This design was run with a modified .lib file in place of the original IHP SG13G2 PDK's. Gate delays, capacitances and power were changed (see the excerpt below), so these are not the results of the original IHP SG13G2. The PDK's .lef, .gds and wire RC files are unchanged.

### config.mk
export PLATFORM = ihp-sg13g2
export DESIGN_NAME = param_mem_controller
export DESIGN_NICKNAME = d
export VERILOG_FILES = /design/src/rtl/param_mem_controller.sv
export SDC_FILE = /design/constraint.sdc
export NUM_CORES = 2
export LEC_CHECK = 0
export BUFFER_PORTS_ARGS = -buffer_cell sg13g2_buf_2
export CELL_PAD_IN_SITES_DETAIL_PLACEMENT = 0
export CELL_PAD_IN_SITES_GLOBAL_PLACEMENT = 2
export CORE_UTILIZATION = 49
export DETAILED_ROUTE_END_ITERATION = 10
export GPL_ROUTABILITY_DRIVEN = 0
export GPL_TIMING_DRIVEN = 0
export LIB_FILES = /design/modified/sg13g2_stdcell_typ_1p20V_25C.lib
export PLACE_DENSITY = 0.83
export REMOVE_ABC_BUFFERS = 1
export SLEW_MARGIN = 20
export SYNTH_ARGS = -nofsm -noshare
export SYNTH_HDL_FRONTEND = slang
export SYNTH_SLANG_ARGS = --single-unit
### constraint.sdc
create_clock -name clk_mem -period 17.79 [get_ports clk_mem]
set_clock_uncertainty 0.2 [all_clocks]
set_input_delay 3.558 -clock clk_mem [delete_from_list [all_inputs] [get_ports clk_mem]]
set_output_delay 3.558 -clock clk_mem [all_outputs]
set_load 0.02 [all_outputs]
### src/rtl/param_mem_controller.sv
// Command-queued single-port memory controller: writes and reads are buffered in a
// circular FIFO and executed in order by a three-state IDLE/EXEC/RESP sequencer.
module param_mem_controller #(
    parameter int DATA_WIDTH = 8,
    parameter int ADDR_WIDTH = 8,
    parameter int FIFO_DEPTH = 16
) (
    input  logic                          clk_mem,
    input  logic                          reset,
    input  logic                          cmd_valid,
    output logic                          cmd_ready,
    input  logic                          cmd_we,
    input  logic [ADDR_WIDTH-1:0]         cmd_addr,
    input  logic [DATA_WIDTH-1:0]         cmd_wdata,
    output logic                          rsp_valid,
    input  logic                          rsp_ready,
    output logic [DATA_WIDTH-1:0]         rsp_data,
    output logic                          full,
    output logic                          empty,
    output logic [$clog2(FIFO_DEPTH):0]   count
);
    localparam int PW = $clog2(FIFO_DEPTH);
    localparam int CW = PW + 1;
    localparam int EW = 1 + ADDR_WIDTH + DATA_WIDTH;

    typedef enum logic [1:0] {IDLE, EXEC, RESP} state_t;

    state_t                  state;
    logic [EW-1:0]           fifo [FIFO_DEPTH];
    logic [PW-1:0]           wr_ptr, rd_ptr;
    logic                    ex_we;
    logic [ADDR_WIDTH-1:0]   ex_addr;
    logic [DATA_WIDTH-1:0]   ex_wdata;
    logic [DATA_WIDTH-1:0]   mem [1 << ADDR_WIDTH];
    logic                    push, pop;

    assign full      = (count == CW'(FIFO_DEPTH));
    assign empty     = (count == '0);
    assign cmd_ready = !full;
    assign push      = cmd_valid && !full;
    assign pop       = (state == IDLE) && !empty;

    // Power-of-two depth lets the pointers wrap by natural overflow.
    always_ff @(posedge clk_mem or posedge reset) begin
        if (reset) begin
            wr_ptr <= '0;
            for (int i = 0; i < FIFO_DEPTH; i++) fifo[i] <= '0;
        end else if (push) begin
            fifo[wr_ptr] <= {cmd_we, cmd_addr, cmd_wdata};
            wr_ptr       <= wr_ptr + PW'(1);
        end
    end

    always_ff @(posedge clk_mem or posedge reset) begin
        if (reset)
            count <= '0;
        else if (push && !pop)
            count <= count + CW'(1);
        else if (pop && !push)
            count <= count - CW'(1);
    end

    always_ff @(posedge clk_mem or posedge reset) begin
        if (reset) begin
            state     <= IDLE;
            rd_ptr    <= '0;
            ex_we     <= 1'b0;
            ex_addr   <= '0;
            ex_wdata  <= '0;
            rsp_valid <= 1'b0;
            rsp_data  <= '0;
        end else begin
            case (state)
                IDLE: if (pop) begin
                    {ex_we, ex_addr, ex_wdata} <= fifo[rd_ptr];
                    rd_ptr <= rd_ptr + PW'(1);
                    state  <= EXEC;
                end
                EXEC: if (ex_we) begin
                    state <= IDLE;
                end else begin
                    rsp_data  <= mem[ex_addr];
                    rsp_valid <= 1'b1;
                    state     <= RESP;
                end
                RESP: if (rsp_ready) begin
                    rsp_valid <= 1'b0;
                    state     <= IDLE;
                end
                default: state <= IDLE;
            endcase
        end
    end

    // Storage survives reset by design, so this array has no reset term.
    always_ff @(posedge clk_mem) begin
        if (state == EXEC && ex_we) mem[ex_addr] <= ex_wdata;
    end
endmodule

### ihp-sg13g2_excerpts/config.mk
# From ihp-sg13g2/config.mk (excerpt)
# The design's config.mk overrides what is set with ?=.
export DONT_USE_CELLS += \
sg13g2_lgcp_1 \
sg13g2_sighold \
sg13g2_slgcp_1 \
sg13g2_dfrbp_2
export MIN_ROUTING_LAYER    ?= Metal2
export MAX_ROUTING_LAYER    ?= Metal5
### ihp-sg13g2_excerpts/tech.lef
# From ihp-sg13g2/lef/sg13g2_tech.lef (excerpt)
LAYER Metal1
  TYPE ROUTING ;
  DIRECTION HORIZONTAL ;
  PITCH 0.42 ;
  WIDTH 0.16 ;
END Metal1
LAYER Metal2
  TYPE ROUTING ;
  DIRECTION VERTICAL ;
  PITCH 0.48 ;
  WIDTH 0.20 ;
END Metal2
LAYER Metal3
  TYPE ROUTING ;
  DIRECTION HORIZONTAL ;
  PITCH 0.42 ;
  WIDTH 0.20 ;
END Metal3
LAYER Metal4
  TYPE ROUTING ;
  DIRECTION VERTICAL ;
  PITCH 0.48 ;
  WIDTH 0.20 ;
END Metal4
LAYER Metal5
  TYPE ROUTING ;
  DIRECTION HORIZONTAL ;
  PITCH 0.42 ;
  WIDTH 0.20 ;
END Metal5
# From ihp-sg13g2/lef/sg13g2_stdcell.lef (excerpt)
SITE CoreSite
  CLASS CORE ;
  SIZE 0.48 BY 3.78 ;
END CoreSite
### ihp-sg13g2_excerpts/setRC.tcl
# From ihp-sg13g2/setRC.tcl (excerpt)
# kohm/um and pF/um, for estimates until the routed wires are extracted.
set_layer_rc -layer Metal2 -resistance 2.53519E-03 -capacitance 1.69121E-04
set_layer_rc -layer Metal3 -resistance 1.54329E-03 -capacitance 1.82832E-04
set_layer_rc -layer Metal4 -resistance 6.31424E-04 -capacitance 1.66454E-04
set_layer_rc -layer Metal5 -resistance 6.84051E-04 -capacitance 8.57431E-05
set_wire_rc -signal -resistance 2.07259E-03 -capacitance 1.73072E-04
set_wire_rc -clock -resistance 2.48603E-03 -capacitance 1.44812E-04
### ihp-sg13g2_excerpts/modified/cells.lib
/* Modified .lib (not the original IHP SG13G2 values) */
/* Excerpt of the modified library that the flow read. Cells: for some kinds of gate, the type with
   the most total area after synthesis. It also covers part of the worst setup path after synthesis.
   Some of that path's arcs have their delay table, with only the index points near the path's slews
   and loads. Of an arc's conditions, only those that set its delay on the path are kept. Further
   tables are examples, with their first few index points only. Other cells, attributes and tables
   are omitted. */
/* /design/modified/sg13g2_stdcell_typ_1p20V_25C.lib (modified) */
library (sg13g2_stdcell_typ_1p20V_25C) {
  delay_model : table_lookup;
  capacitive_load_unit (1,pf);
  leakage_power_unit : "1pW";
  time_unit : "1ns";
  voltage_unit : "1V";
  nom_voltage : 1.2;
  power_lut_template (POWER_7x7ds1) {
    variable_1 : input_transition_time;
    variable_2 : total_output_net_capacitance;
  }
  lu_table_template (TIMING_DELAY_7x7ds1) {
    variable_1 : input_net_transition;
    variable_2 : total_output_net_capacitance;
  }
  power_lut_template (passive_POWER_7x1ds1) {
    variable_1 : input_transition_time;
  }
  cell (sg13g2_a22oi_1) {
    area : 10.8486;
    cell_leakage_power : 149.974;
    pin (Y) {
      direction : "output";
      function : "!((A1*A2)+(B1*B2))";
      timing () {
        related_pin : "A1";
        timing_sense : negative_unate;
        timing_type : combinational;
        cell_rise (TIMING_DELAY_7x7ds1) {
          index_1 ("0.0186, 0.0966, 0.174");
          index_2 ("0.001, 0.0234");
          values ( \
            "0.043801, 0.150295", \
            "0.0664427, 0.177273", \
            "0.0799069, 0.199729" \
          );
        }
      }
    }
    pin (A1) {
      direction : "input";
      capacitance : 0.00431402;
    }
    pin (A2) {
      direction : "input";
      capacitance : 0.00430301;
    }
    pin (B1) {
      direction : "input";
      capacitance : 0.00422264;
    }
    pin (B2) {
      direction : "input";
      capacitance : 0.00419139;
    }
  }
  cell (sg13g2_and2_1) {
    area : 9.072;
    cell_leakage_power : 99.0792;
    pin (X) {
      direction : "output";
      function : "(A*B)";
      timing () {
        related_pin : "A";
        timing_sense : positive_unate;
        timing_type : combinational;
        cell_rise (TIMING_DELAY_7x7ds1) {
          index_1 ("0.0186, 0.0966");
          index_2 ("0.001, 0.0234, 0.039");
          values ( \
            "0.0742532, 0.151292, 0.200239", \
            "0.110306, 0.188434, 0.237297" \
          );
        }
      }
    }
    pin (A) {
      direction : "input";
      capacitance : 0.0030765;
    }
    pin (B) {
      direction : "input";
      capacitance : 0.00306871;
    }
  }
  cell (sg13g2_buf_4) {
    area : 14.5152;
    cell_leakage_power : 317.113;
    pin (X) {
      direction : "output";
      function : "A";
      timing () {
        related_pin : "A";
        timing_sense : positive_unate;
        timing_type : combinational;
        cell_rise (TIMING_DELAY_7x7ds1) {
          index_1 ("0.0186, 0.0966");
          index_2 ("0.001, 0.0936");
          values ( \
            "0.0729886, 0.150866", \
            "0.115939, 0.195035" \
          );
        }
      }
      internal_power () {
        related_pin : "A";
        rise_power (POWER_7x7ds1) {
          index_1 ("0.0186, 0.0966");
          index_2 ("0.001, 0.0936");
          values ( \
            "0.0123776, 0.0135996", \
            "0.0121962, 0.0130485" \
          );
        }
      }
    }
    pin (A) {
      direction : "input";
      capacitance : 0.0049979;
    }
  }
  cell (sg13g2_dfrbpq_1) {
    area : 48.9888;
    cell_leakage_power : 495.201;
    pin (Q) {
      direction : "output";
      function : "IQ";
      timing () {
        related_pin : "CLK";
        timing_sense : non_unate;
        timing_type : rising_edge;
        cell_rise (TIMING_DELAY_7x7ds1) {
          index_1 ("0.0186, 0.0966");
          index_2 ("0.001, 0.0234");
          values ( \
            "0.132865, 0.188323", \
            "0.164801, 0.220747" \
          );
        }
      }
    }
    pin (CLK) {
      direction : "input";
      capacitance : 0.00390525;
      internal_power () {
        rise_power (passive_POWER_7x1ds1) {
          index_1 ("0.0186, 0.0966");
          values ( \
            "0.00927931, 0.00895482" \
          );
        }
      }
    }
    pin (D) {
      direction : "input";
      capacitance : 0.00200166;
    }
    pin (RESET_B) {
      direction : "input";
      capacitance : 0.00717219;
    }
    ff (IQ,IQN) {
      clear : "RESET_B'";
      clocked_on : "CLK";
      next_state : "D";
    }
  }
  cell (sg13g2_inv_1) {
    area : 5.4432;
    cell_leakage_power : 62.3732;
    pin (Y) {
      direction : "output";
      function : "!(A)";
      timing () {
        related_pin : "A";
        timing_sense : negative_unate;
        timing_type : combinational;
        cell_rise (TIMING_DELAY_7x7ds1) {
          index_1 ("0.0186, 0.0966, 0.174");
          index_2 ("0.001, 0.0234, 0.039");
          values ( \
            "0.0133671, 0.055183, 0.0832891", \
            "0.0258917, 0.0827964, 0.112022", \
            "0.0321485, 0.10467, 0.137304" \
          );
        }
      }
    }
    pin (A) {
      direction : "input";
      capacitance : 0.00298215;
    }
  }
  cell (sg13g2_mux2_1) {
    area : 18.144;
    cell_leakage_power : 253.729;
    pin (X) {
      direction : "output";
      function : "(!S*A0)+(S*A1)";
      internal_power () {
        related_pin : "S";
        rise_power (POWER_7x7ds1) {
          index_1 ("0.0186, 0.0966");
          index_2 ("0.001, 0.0234, 0.039");
          values ( \
            "0.00707988, 0.00737675, 0.0073982", \
            "0.00700864, 0.00729045, 0.007336" \
          );
        }
      }
    }
    pin (A0) {
      direction : "input";
      capacitance : 0.00386496;
    }
    pin (A1) {
      direction : "input";
      capacitance : 0.00400961;
    }
    pin (S) {
      direction : "input";
      capacitance : 0.00701993;
    }
  }
  cell (sg13g2_mux2_2) {
    area : 19.9584;
    pin (X) {
      direction : "output";
      function : "(!S*A0)+(S*A1)";
      timing () {
        related_pin : "S";
        timing_sense : positive_unate;
        timing_type : combinational;
        when : "(!A0 * A1)";
        cell_fall (TIMING_DELAY_7x7ds1) {
          index_1 ("0.0186, 0.0966");
          index_2 ("0.001, 0.0468, 0.078");
          values ( \
            "0.0892577, 0.143588, 0.169619", \
            "0.110938, 0.165264, 0.191509" \
          );
        }
      }
    }
    pin (A0) {
      direction : "input";
      capacitance : 0.00385319;
    }
    pin (A1) {
      direction : "input";
      capacitance : 0.00399663;
    }
    pin (S) {
      direction : "input";
      capacitance : 0.00700863;
    }
  }
  cell (sg13g2_nand2_1) {
    area : 7.2576;
    cell_leakage_power : 57.6844;
    pin (Y) {
      direction : "output";
      function : "!(A*B)";
    }
    pin (A) {
      direction : "input";
      capacitance : 0.00305909;
    }
    pin (B) {
      direction : "input";
      capacitance : 0.00315681;
    }
  }
  cell (sg13g2_nand2_2) {
    area : 10.8864;
    pin (Y) {
      direction : "output";
      function : "!(A*B)";
      timing () {
        related_pin : "B";
        timing_sense : negative_unate;
        timing_type : combinational;
        cell_fall (TIMING_DELAY_7x7ds1) {
          index_1 ("0.0186, 0.0966");
          index_2 ("0.001, 0.0468");
          values ( \
            "0.0234779, 0.0932295", \
            "0.0401488, 0.119107" \
          );
        }
      }
    }
    pin (A) {
      direction : "input";
      capacitance : 0.00592712;
    }
    pin (B) {
      direction : "input";
      capacitance : 0.00605592;
    }
  }
  cell (sg13g2_nor2_1) {
    area : 7.2576;
    cell_leakage_power : 58.0465;
    pin (Y) {
      direction : "output";
      function : "!(A+B)";
    }
    pin (A) {
      direction : "input";
      capacitance : 0.00398329;
    }
    pin (B) {
      direction : "input";
      capacitance : 0.00382397;
    }
  }
  cell (sg13g2_nor2_2) {
    area : 10.8864;
    pin (Y) {
      direction : "output";
      function : "!(A+B)";
      timing () {
        related_pin : "B";
        timing_sense : negative_unate;
        timing_type : combinational;
        cell_rise (TIMING_DELAY_7x7ds1) {
          index_1 ("0.0186, 0.0966");
          index_2 ("0.001, 0.0234");
          values ( \
            "0.0242275, 0.0774674", \
            "0.0402362, 0.103929" \
          );
        }
      }
    }
    pin (A) {
      direction : "input";
      capacitance : 0.00760235;
    }
    pin (B) {
      direction : "input";
      capacitance : 0.00734166;
    }
  }
  cell (sg13g2_o21ai_1) {
    area : 9.072;
    cell_leakage_power : 101.312;
    pin (Y) {
      direction : "output";
      function : "!((A1+A2)*B1)";
      timing () {
        related_pin : "A1";
        timing_sense : negative_unate;
        timing_type : combinational;
        cell_rise (TIMING_DELAY_7x7ds1) {
          index_1 ("0.0186, 0.0966, 0.174");
          index_2 ("0.001, 0.0234, 0.039");
          values ( \
            "0.0427786, 0.143121, 0.21183", \
            "0.0610229, 0.16386, 0.23275", \
            "0.0728858, 0.18161, 0.250751" \
          );
        }
      }
    }
    pin (A1) {
      direction : "input";
      capacitance : 0.00384357;
    }
    pin (A2) {
      direction : "input";
      capacitance : 0.00380828;
    }
    pin (B1) {
      direction : "input";
      capacitance : 0.00365898;
    }
  }
  cell (sg13g2_or2_1) {
    area : 9.072;
    cell_leakage_power : 85.0223;
    pin (X) {
      direction : "output";
      function : "(A+B)";
      timing () {
        related_pin : "A";
        timing_sense : positive_unate;
        timing_type : combinational;
        cell_rise (TIMING_DELAY_7x7ds1) {
          index_1 ("0.0186, 0.0966, 0.174");
          index_2 ("0.001, 0.0234, 0.039");
          values ( \
            "0.0614397, 0.133352, 0.180694", \
            "0.101948, 0.174431, 0.22183", \
            "0.128072, 0.201502, 0.248857" \
          );
        }
      }
    }
    pin (A) {
      direction : "input";
      capacitance : 0.00330813;
    }
    pin (B) {
      direction : "input";
      capacitance : 0.00307814;
    }
  }
  cell (sg13g2_tiehi) {
    area : 7.2576;
    cell_leakage_power : 65.034;
    pin (L_HI) {
      direction : "output";
      function : "1";
    }
  }
  cell (sg13g2_xnor2_1) {
    area : 14.5152;
    cell_leakage_power : 132.442;
    pin (Y) {
      direction : "output";
      function : "!(A^B)";
      timing () {
        related_pin : "A";
        timing_sense : non_unate;
        timing_type : combinational;
        cell_rise (TIMING_DELAY_7x7ds1) {
          index_1 ("0.0186, 0.0966, 0.174");
          index_2 ("0.001, 0.0234, 0.039");
          values ( \
            "0.0625555, 0.214377, 0.317799", \
            "0.0942285, 0.25137, 0.355211", \
            "0.113904, 0.283322, 0.388059" \
          );
        }
      }
    }
    pin (A) {
      direction : "input";
      capacitance : 0.00792672;
    }
    pin (B) {
      direction : "input";
      capacitance : 0.00717452;
    }
  }
}
Results with the modified .lib:
After elaboration in Yosys (flattened, before gate mapping) --
Memories as Yosys holds them, arrays and structs flattened. A register that Yosys moved wholly into a read port is not among the register bits. Cells that the tools add are included. W data, S select, Z words.
Storage, ports and cells: input bits 21, flip-flop bits (word level) 305, RAM bits 2048, output and inout bits 17, memories 1, logic and storage cells 76
Memory list:
- mem | words 256, width 8, rd ports 1, clocked after Yosys merged registers in 1, wr ports 1, RTL line 34 | logic [DATA_WIDTH-1:0] mem [1 << ADDR_WIDTH];
Operators by class: eq/ne operators 6, reduce and logical (&&, ||, !) cells 18, add/subtract/negate cells 4, order comparisons 3, bitwise logic cells 3, muxes and demuxes 17
Operators with widths (count):
- $bwmux W272 | 1
- $bmux W17 S4 | 1
- $demux W17 S4 | 1
- $mux W17 | 3
- $ge A5 B5 Y1 const B | 2
- $mux W5 | 2
- $not A4 Y5 | 2
- $add A4 B1 Y4 const B | 2
- $logic_and A1 B1 Y1 | 6
- $mux W2 | 3
- $ne A2 B2 Y1 const B | 3
- $pmux W2 S3 | 1
- $reduce_and A2 Y1 | 3
- $add A5 B1 Y5 const B | 1
- $eq A5 B5 Y1 const B | 1
- $logic_not A5 Y1 | 1
- $lt A5 B1 Y1 const B | 1
- $sub A5 B1 Y5 const B | 1
- $logic_not A1 Y1 | 4
- $mux W1 | 4
- $reduce_bool A2 Y1 | 2
- $reduce_and A3 Y1 | 1
- $eq A2 B1 Y1 const B | 1
- $eq A2 B2 Y1 const B | 1
- other kinds (3) | 3

Depth between registers and ports, before layout --
depth after elaboration 7, depth in mapped cells 12, depth with buffers taken out 8

Worst setup path after synthesis --
OpenSTA, ideal clock, no wires.
path kind input -> register, start input port cmd_valid, end register fifo[1] in the netlist's numbering, arrival 4.348 ns, cell stages on the path 9, required time 17.488 ns, setup slack 13.140 ns, buffers on the path 4, library setup time 0.102 ns, cell sequence and2_1 -> buf_4 -> nand2_2 -> nor2_2 -> buf_8 -> nand3_1 -> buf_8 -> buf_16 -> mux2_2
On the way: cells in the longest elaborated chain, start to end 1
Ends and longest elaborated chain:
- start, declared | RTL line 10 | input logic cmd_valid,
- $logic_and A1 B1 Y1 | RTL line 40 | assign push = cmd_valid && !full;
- end signal, assigned by index | RTL line 49 | fifo[wr_ptr] <= {cmd_we, cmd_addr, cmd_wdata};
- end, declared | RTL line 29 | logic [EW-1:0] fifo [FIFO_DEPTH];
Every way passes these cells. A chain may end at the register's enable or synchronous reset.

Final worst setup path --
start register ex_addr[3], end memory mem[246][7]
RTL lines:
- start, declared | RTL line 32 | logic [ADDR_WIDTH-1:0] ex_addr;
- start signal, assigned | RTL line 75 | {ex_we, ex_addr, ex_wdata} <= fifo[rd_ptr];
- end, declared | RTL line 34
Straight into the memory's write port.

Use of the excerpt's cells after synthesis --
Cells by type:
- dfrbpq_1 | count 2361, area 115662.6 um^2
- mux2_1 | count 2390, area 43364.2 um^2
- buf_4 | count 340, area 4935.2 um^2
- nand2_1 | count 333, area 2416.8 um^2
- a22oi_1 | count 109, area 1182.5 um^2
- and2_1 | count 37, area 335.7 um^2
- o21ai_1 | count 34, area 308.4 um^2
- nor2_1 | count 41, area 297.6 um^2
- nand2_2 | count 23, area 250.4 um^2
- mux2_2 | count 10, area 199.6 um^2
- xnor2_1 | count 12, area 174.2 um^2
- nor2_2 | count 10, area 108.9 um^2
- inv_1 | count 15, area 81.6 um^2
- or2_1 | count 8, area 72.6 um^2
- tiehi | count 1, area 7.3 um^2
- other types (25) | count 1478, area 33927.5 um^2
- total | count 7202, area 203324.8 um^2

Worst setup path after synthesis, arc by arc --
OpenSTA, ideal clock, no wires.
Launch: path kind input -> register, input arrival 3.5580 ns
Arcs:
- and2_1 | arc A->X, edges rise->rise, input slew 0.0000 ns, fanout 1, output load 0.0052 pF, cell delay 0.0801 ns
- buf_4 | arc A->X, edges rise->rise, input slew 0.0400 ns, fanout 3, output load 0.0182 pF, cell delay 0.0994 ns
- nand2_2 | arc B->Y, edges rise->fall, input slew 0.0374 ns, fanout 4, output load 0.0254 pF, cell delay 0.0659 ns
- nor2_2 | arc B->Y, edges fall->rise, input slew 0.0608 ns, fanout 1, output load 0.0118 pF, cell delay 0.0612 ns
- buf_8 | arc A->X, edges rise->rise, input slew 0.0564 ns, fanout 6, output load 0.0323 pF, cell delay 0.0891 ns
- nand3_1 | arc C->Y, edges rise->fall, input slew 0.0320 ns, fanout 1, output load 0.0114 pF, cell delay 0.0873 ns
- buf_8 | arc A->X, edges fall->fall, input slew 0.0834 ns, fanout 8, output load 0.0712 pF, cell delay 0.1226 ns
- buf_16 | arc A->X, edges fall->fall, input slew 0.0448 ns, fanout 10, output load 0.0695 pF, cell delay 0.0905 ns
- mux2_2 | arc S->X, edges fall->fall, input slew 0.0306 ns, fanout 1, output load 0.0020 pF, cell delay 0.0938 ns
End of the path: arrival 4.3477 ns, required time 17.4881 ns, setup slack 13.1404 ns

Results with the modified .lib:
==> results.py <==
metrics = {
    "status": {
        "outcome": "finished with violations",
        "violations": "max-fanout violations",
    },
    "global_route": {
        "grt_max_degree": 17,
        "track_usage_pct": 13.2,
        "grt_pass1_vias": 70100,
        "antenna_found_initial": 22,
        "overflow": 0,
        "grt_pass1_wl_um": 669000,
    },
    "die": {
        "dieHeight_um": 679,
        "tap_cells": 0,
        "initial_core_util_pct": 49.2,
        "dieArea_um2": 461000,
        "core_area_um2": 414000,
        "io_pins": 38,
        "rows": 170,
        "die_x_um": 679,
    },
    "final_layout": {
        "final_cells": 9715,
        "drive_above_1_share_pct": 5.17,
        "nets": 9700,
        "area_delta_synth_final_pct": 13.7,
    },
    "power": {
        "p_clk_share_pct": 28.9,
        "power_frac_seq_pct": 45.2,
        "switching_share_pct": 31.1,
        "p_comb_share_pct": 25.9,
        "p_int_mw": 10.5,
        "power_density_nw_per_um2": 65.7,
        "ir_drop_uv": 3600,
        "finalPower_mw": 15.2,
        "switchingPower_mw": 4.72,
        "p_leak_nw": 14200,
    },
    "timing": {
        "setup_viol": 0,
        "timing.final.hold_violations": 0,
        "max_freq_mhz": 169,
        "slew_headroom_pct": 48.4,
        "drv_fanout": 1,
        "period_needed_ns": 5.93,
        "rsz0062_at_grt": "no",
        "worst_slew_pin_slew_ns": 1.29,
        "slew_viol_final": 0,
        "period_share_pct": 33.4,
        "holdWs_ns": 0.0519,
        "setup_ws_ns": 11.86,
    },
    "worst_hold_path": {
        "min_to": "mem[74][1]",
        "hold_class": "reg2reg",
        "hp-start": "mem[74][1]",
        "whs_path_depth": 1,
    },
    "synthesis": {
        "post-synth-top-area-cell": "dfrbpq_1",
        "synth_comb_area_leader": "multiplexers",
        "synth_compound_area_share_pct": 1.18,
        "synthMuxAreaShare_pct": 32.8,
        "ys.flop_type": "dfrbpq_1",
        "synth-seq-area-share_pct": 56.9,
        "synthTopCellsByArea": "dfrbpq_1, mux2_1, mux4_1, buf_4, buf_8",
        "yosysWarnings": 1,
        "synthSimpleGateAreaFrac_pct": 2.98,
        "syn_area_per_cell_um2": 28.2,
        "synth_cell_type_count": 40,
        "netlist_area_um2": 203000,
        "synth_top_area_share_pct": 56.9,
        "ys_ff_latch": 2361,
        "synth_xor_area_share_pct": 0.0999,
        "syn_inst": 7202,
    },
    "routing": {
        "vias_per_cell": 6.72,
        "wl_metal4_um": 16500,
        "dr_wl_metal3_um": 224000,
        "wirelength_um": 486000,
        "drt_pass1_iterations": 5,
        "drc": 0,
        "metal2_length_um": 244000,
        "first_iter_violations": 3580,
        "ant_nets": 0,
        "wl_per_cell_um": 50.0,
        "vias": 65200,
    },
    "setup_path": {
        "critPathLaunchType": "flip-flop",
        "max_stage_delay_ns": 0.70,
        "critPathKind": "reg2reg",
        "slowest_stage": "buf_1",
        "critPathRequiredTime_ns": 18.01,
        "cp_num_cells": 14,
        "worstPathArrival_ns": 6.16,
        "reg2reg_to": "mem[246][7]",
        "regToRegStartpoint": "ex_addr[3]",
        "cp-end-kind": "flip-flop",
        "path_delay_family": "buffers and inverters",
        "crit_chain": "buf_1, buf_1, buf_1, inv_1, buf_1, buf_1, buf_1, nand2_1, buf_1, nor2_1, buf_1, buf_1, nand2_1, mux2_1",
        "reg2reg_slack_ns": 11.86,
        "crit_buf_inv": 10,
        "cp_common_cell": "buf_1",
        "cp_max_fo": 8,
        "reg2regPathDepth": 14,
    },
    "place": {
        "port_buffers": 37,
        "dp_hpwl_um": 369000,
        "place_ws_ns": 11.66,
        "dpl.cell_count": 9300,
    },
    "cts": {
        "clockBufferDepth": 4,
        "post-cts-setup-buffers": 0,
        "cts_resized": 0,
        "clock-sinks": 2361,
        "cts_buffers": 377,
        "cts.reportedPaths.clkPinSlew_ns": 0.03,
        "cts_tree": "built",
        "h-tree-depth": 6,
        "clock_latency_ns": 0.53,
        "root_buffer": "buf_16",
        "ctsHoldBuffers": 0,
    },
    "job": {
        "cap_violations": 0,
    },
}
flip-flops by register name (all words and copies together) (netlist names):
signal and count:
ex_wdata 8, rd_ptr 4, state 2, ex_we 1, count 5, wr_ptr 4
fifo 272, rsp_data 8, ex_addr 8, mem 2048, rsp_valid 1
how the worst max path moves through the flow:
stage	start	endpoint
2_1_floorplan	ex_addr[0]	mem[1][0]
3_5_place_dp	reset	fifo[142]
5_1_grt	ex_addr[3]	mem[230][4]
3_3_place_gp	ex_addr[0]	mem[17][1]
4_1_cts	ex_addr[3]	mem[230][6]
6_report	ex_addr[3]	mem[246][7]
cell usage in the layout, fill, tap and decap left out, types with 10 or more instances in the layout:
| cell type | n |
|---|---|
| mux2_1 | 2390 |
| dfrbpq_1 | 2361 |
| tiehi | 2048 |
| buf_1 | 893 |
| mux4_1 | 609 |
| buf_16 | 401 |
| nand2_1 | 333 |
| a22oi_1 | 109 |
| nand3_1 | 80 |
| nand2b_1 | 45 |
| nor2_1 | 41 |
| a21oi_1 | 39 |
| buf_2 | 38 |
| and2_1 | 37 |
| o21ai_1 | 34 |
| nand4_1 | 30 |
| a221oi_1 | 28 |
| nand2_2 | 23 |
| nor3_1 | 19 |
| nor4_1 | 17 |
| inv_1 | 15 |
| antennanp | 12 |
| and3_1 | 12 |
| xnor2_1 | 12 |
| nor2b_1 | 11 |
| a21o_1 | 11 |
| nor2_2 | 10 |
| and4_1 | 10 |
| mux2_2 | 10 |
routing by layer:
metal | GRT usage, % | share of wire [%]
Metal5 | 0.0597 | 0.37
Metal2 | 30.6 | 50
Metal3 | 22.3 | 46
Metal4 | 0.605 | 3.4
final cells by class:
cell class	count	area, um2
Sequential cell	2361	116000
Fill cell	20000	182000
Antenna cell	12	65.3
Clock buffer	402	18200
Clock inverter	1	18.1
Timing Repair Buffer	930	6820
Inverter	17	96.2
Multi-Input combinational cell	3944	75400
Tie cell	2048	14900
synth_stat cells, types with 11 or more instances:
| cell | instances |
|---|---|
| xnor2_1 | 12 |
| nand2_2 | 23 |
| buf_1 | 275 |
| nor4_1 | 17 |
| nand4_1 | 30 |
| nor2b_1 | 11 |
| buf_8 | 174 |
| buf_4 | 340 |
| a221oi_1 | 28 |
| mux2_1 | 2390 |
| o21ai_1 | 34 |
| inv_1 | 15 |
| nor2_1 | 41 |
| a21oi_1 | 39 |
| mux4_1 | 609 |
| buf_2 | 76 |
| and3_1 | 12 |
| and2_1 | 37 |
| a22oi_1 | 109 |
| nor3_1 | 19 |
| a21o_1 | 11 |
| nand2b_1 | 45 |
| nand3_1 | 80 |
| nand2_1 | 333 |
| dfrbpq_1 | 2361 |
power by group through the flow:
stage | sequential (mW) | clock (mW) | combinational [mW]
after global placement | 8.16 | 0 | 8.01
after CTS | 6.87 | 4.38 | 3.93
final | 6.87 | 4.39 | 3.93
after floorplan | 7.63 | 0 | 5.56
after global routing | 6.90 | 4.57 | 4.15
after detailed placement | 6.92 | 0 | 3.92
cells by family after synthesis:
group | count (synthesis)
buffers and inverters | 896
AO/OA/AOI/OAI | 221
XOR/XNOR | 14
flip-flops | 2361
multiplexers | 3009
other | 1
AND/OR/NAND/NOR | 700
through the flow:
step           utilization (%)  cell area, um2  setup TNS, ns
6_report                  55.9          231000              0
5_1_grt                   55.9          231000              0
4_1_cts                   55.9          231000              0
3_5_place_dp              51.5          213000              0
3_3_place_gp              49.9          206000              -
2_1_floorplan                -          206000        -245.75
Power figures use the tool's default switching activity.
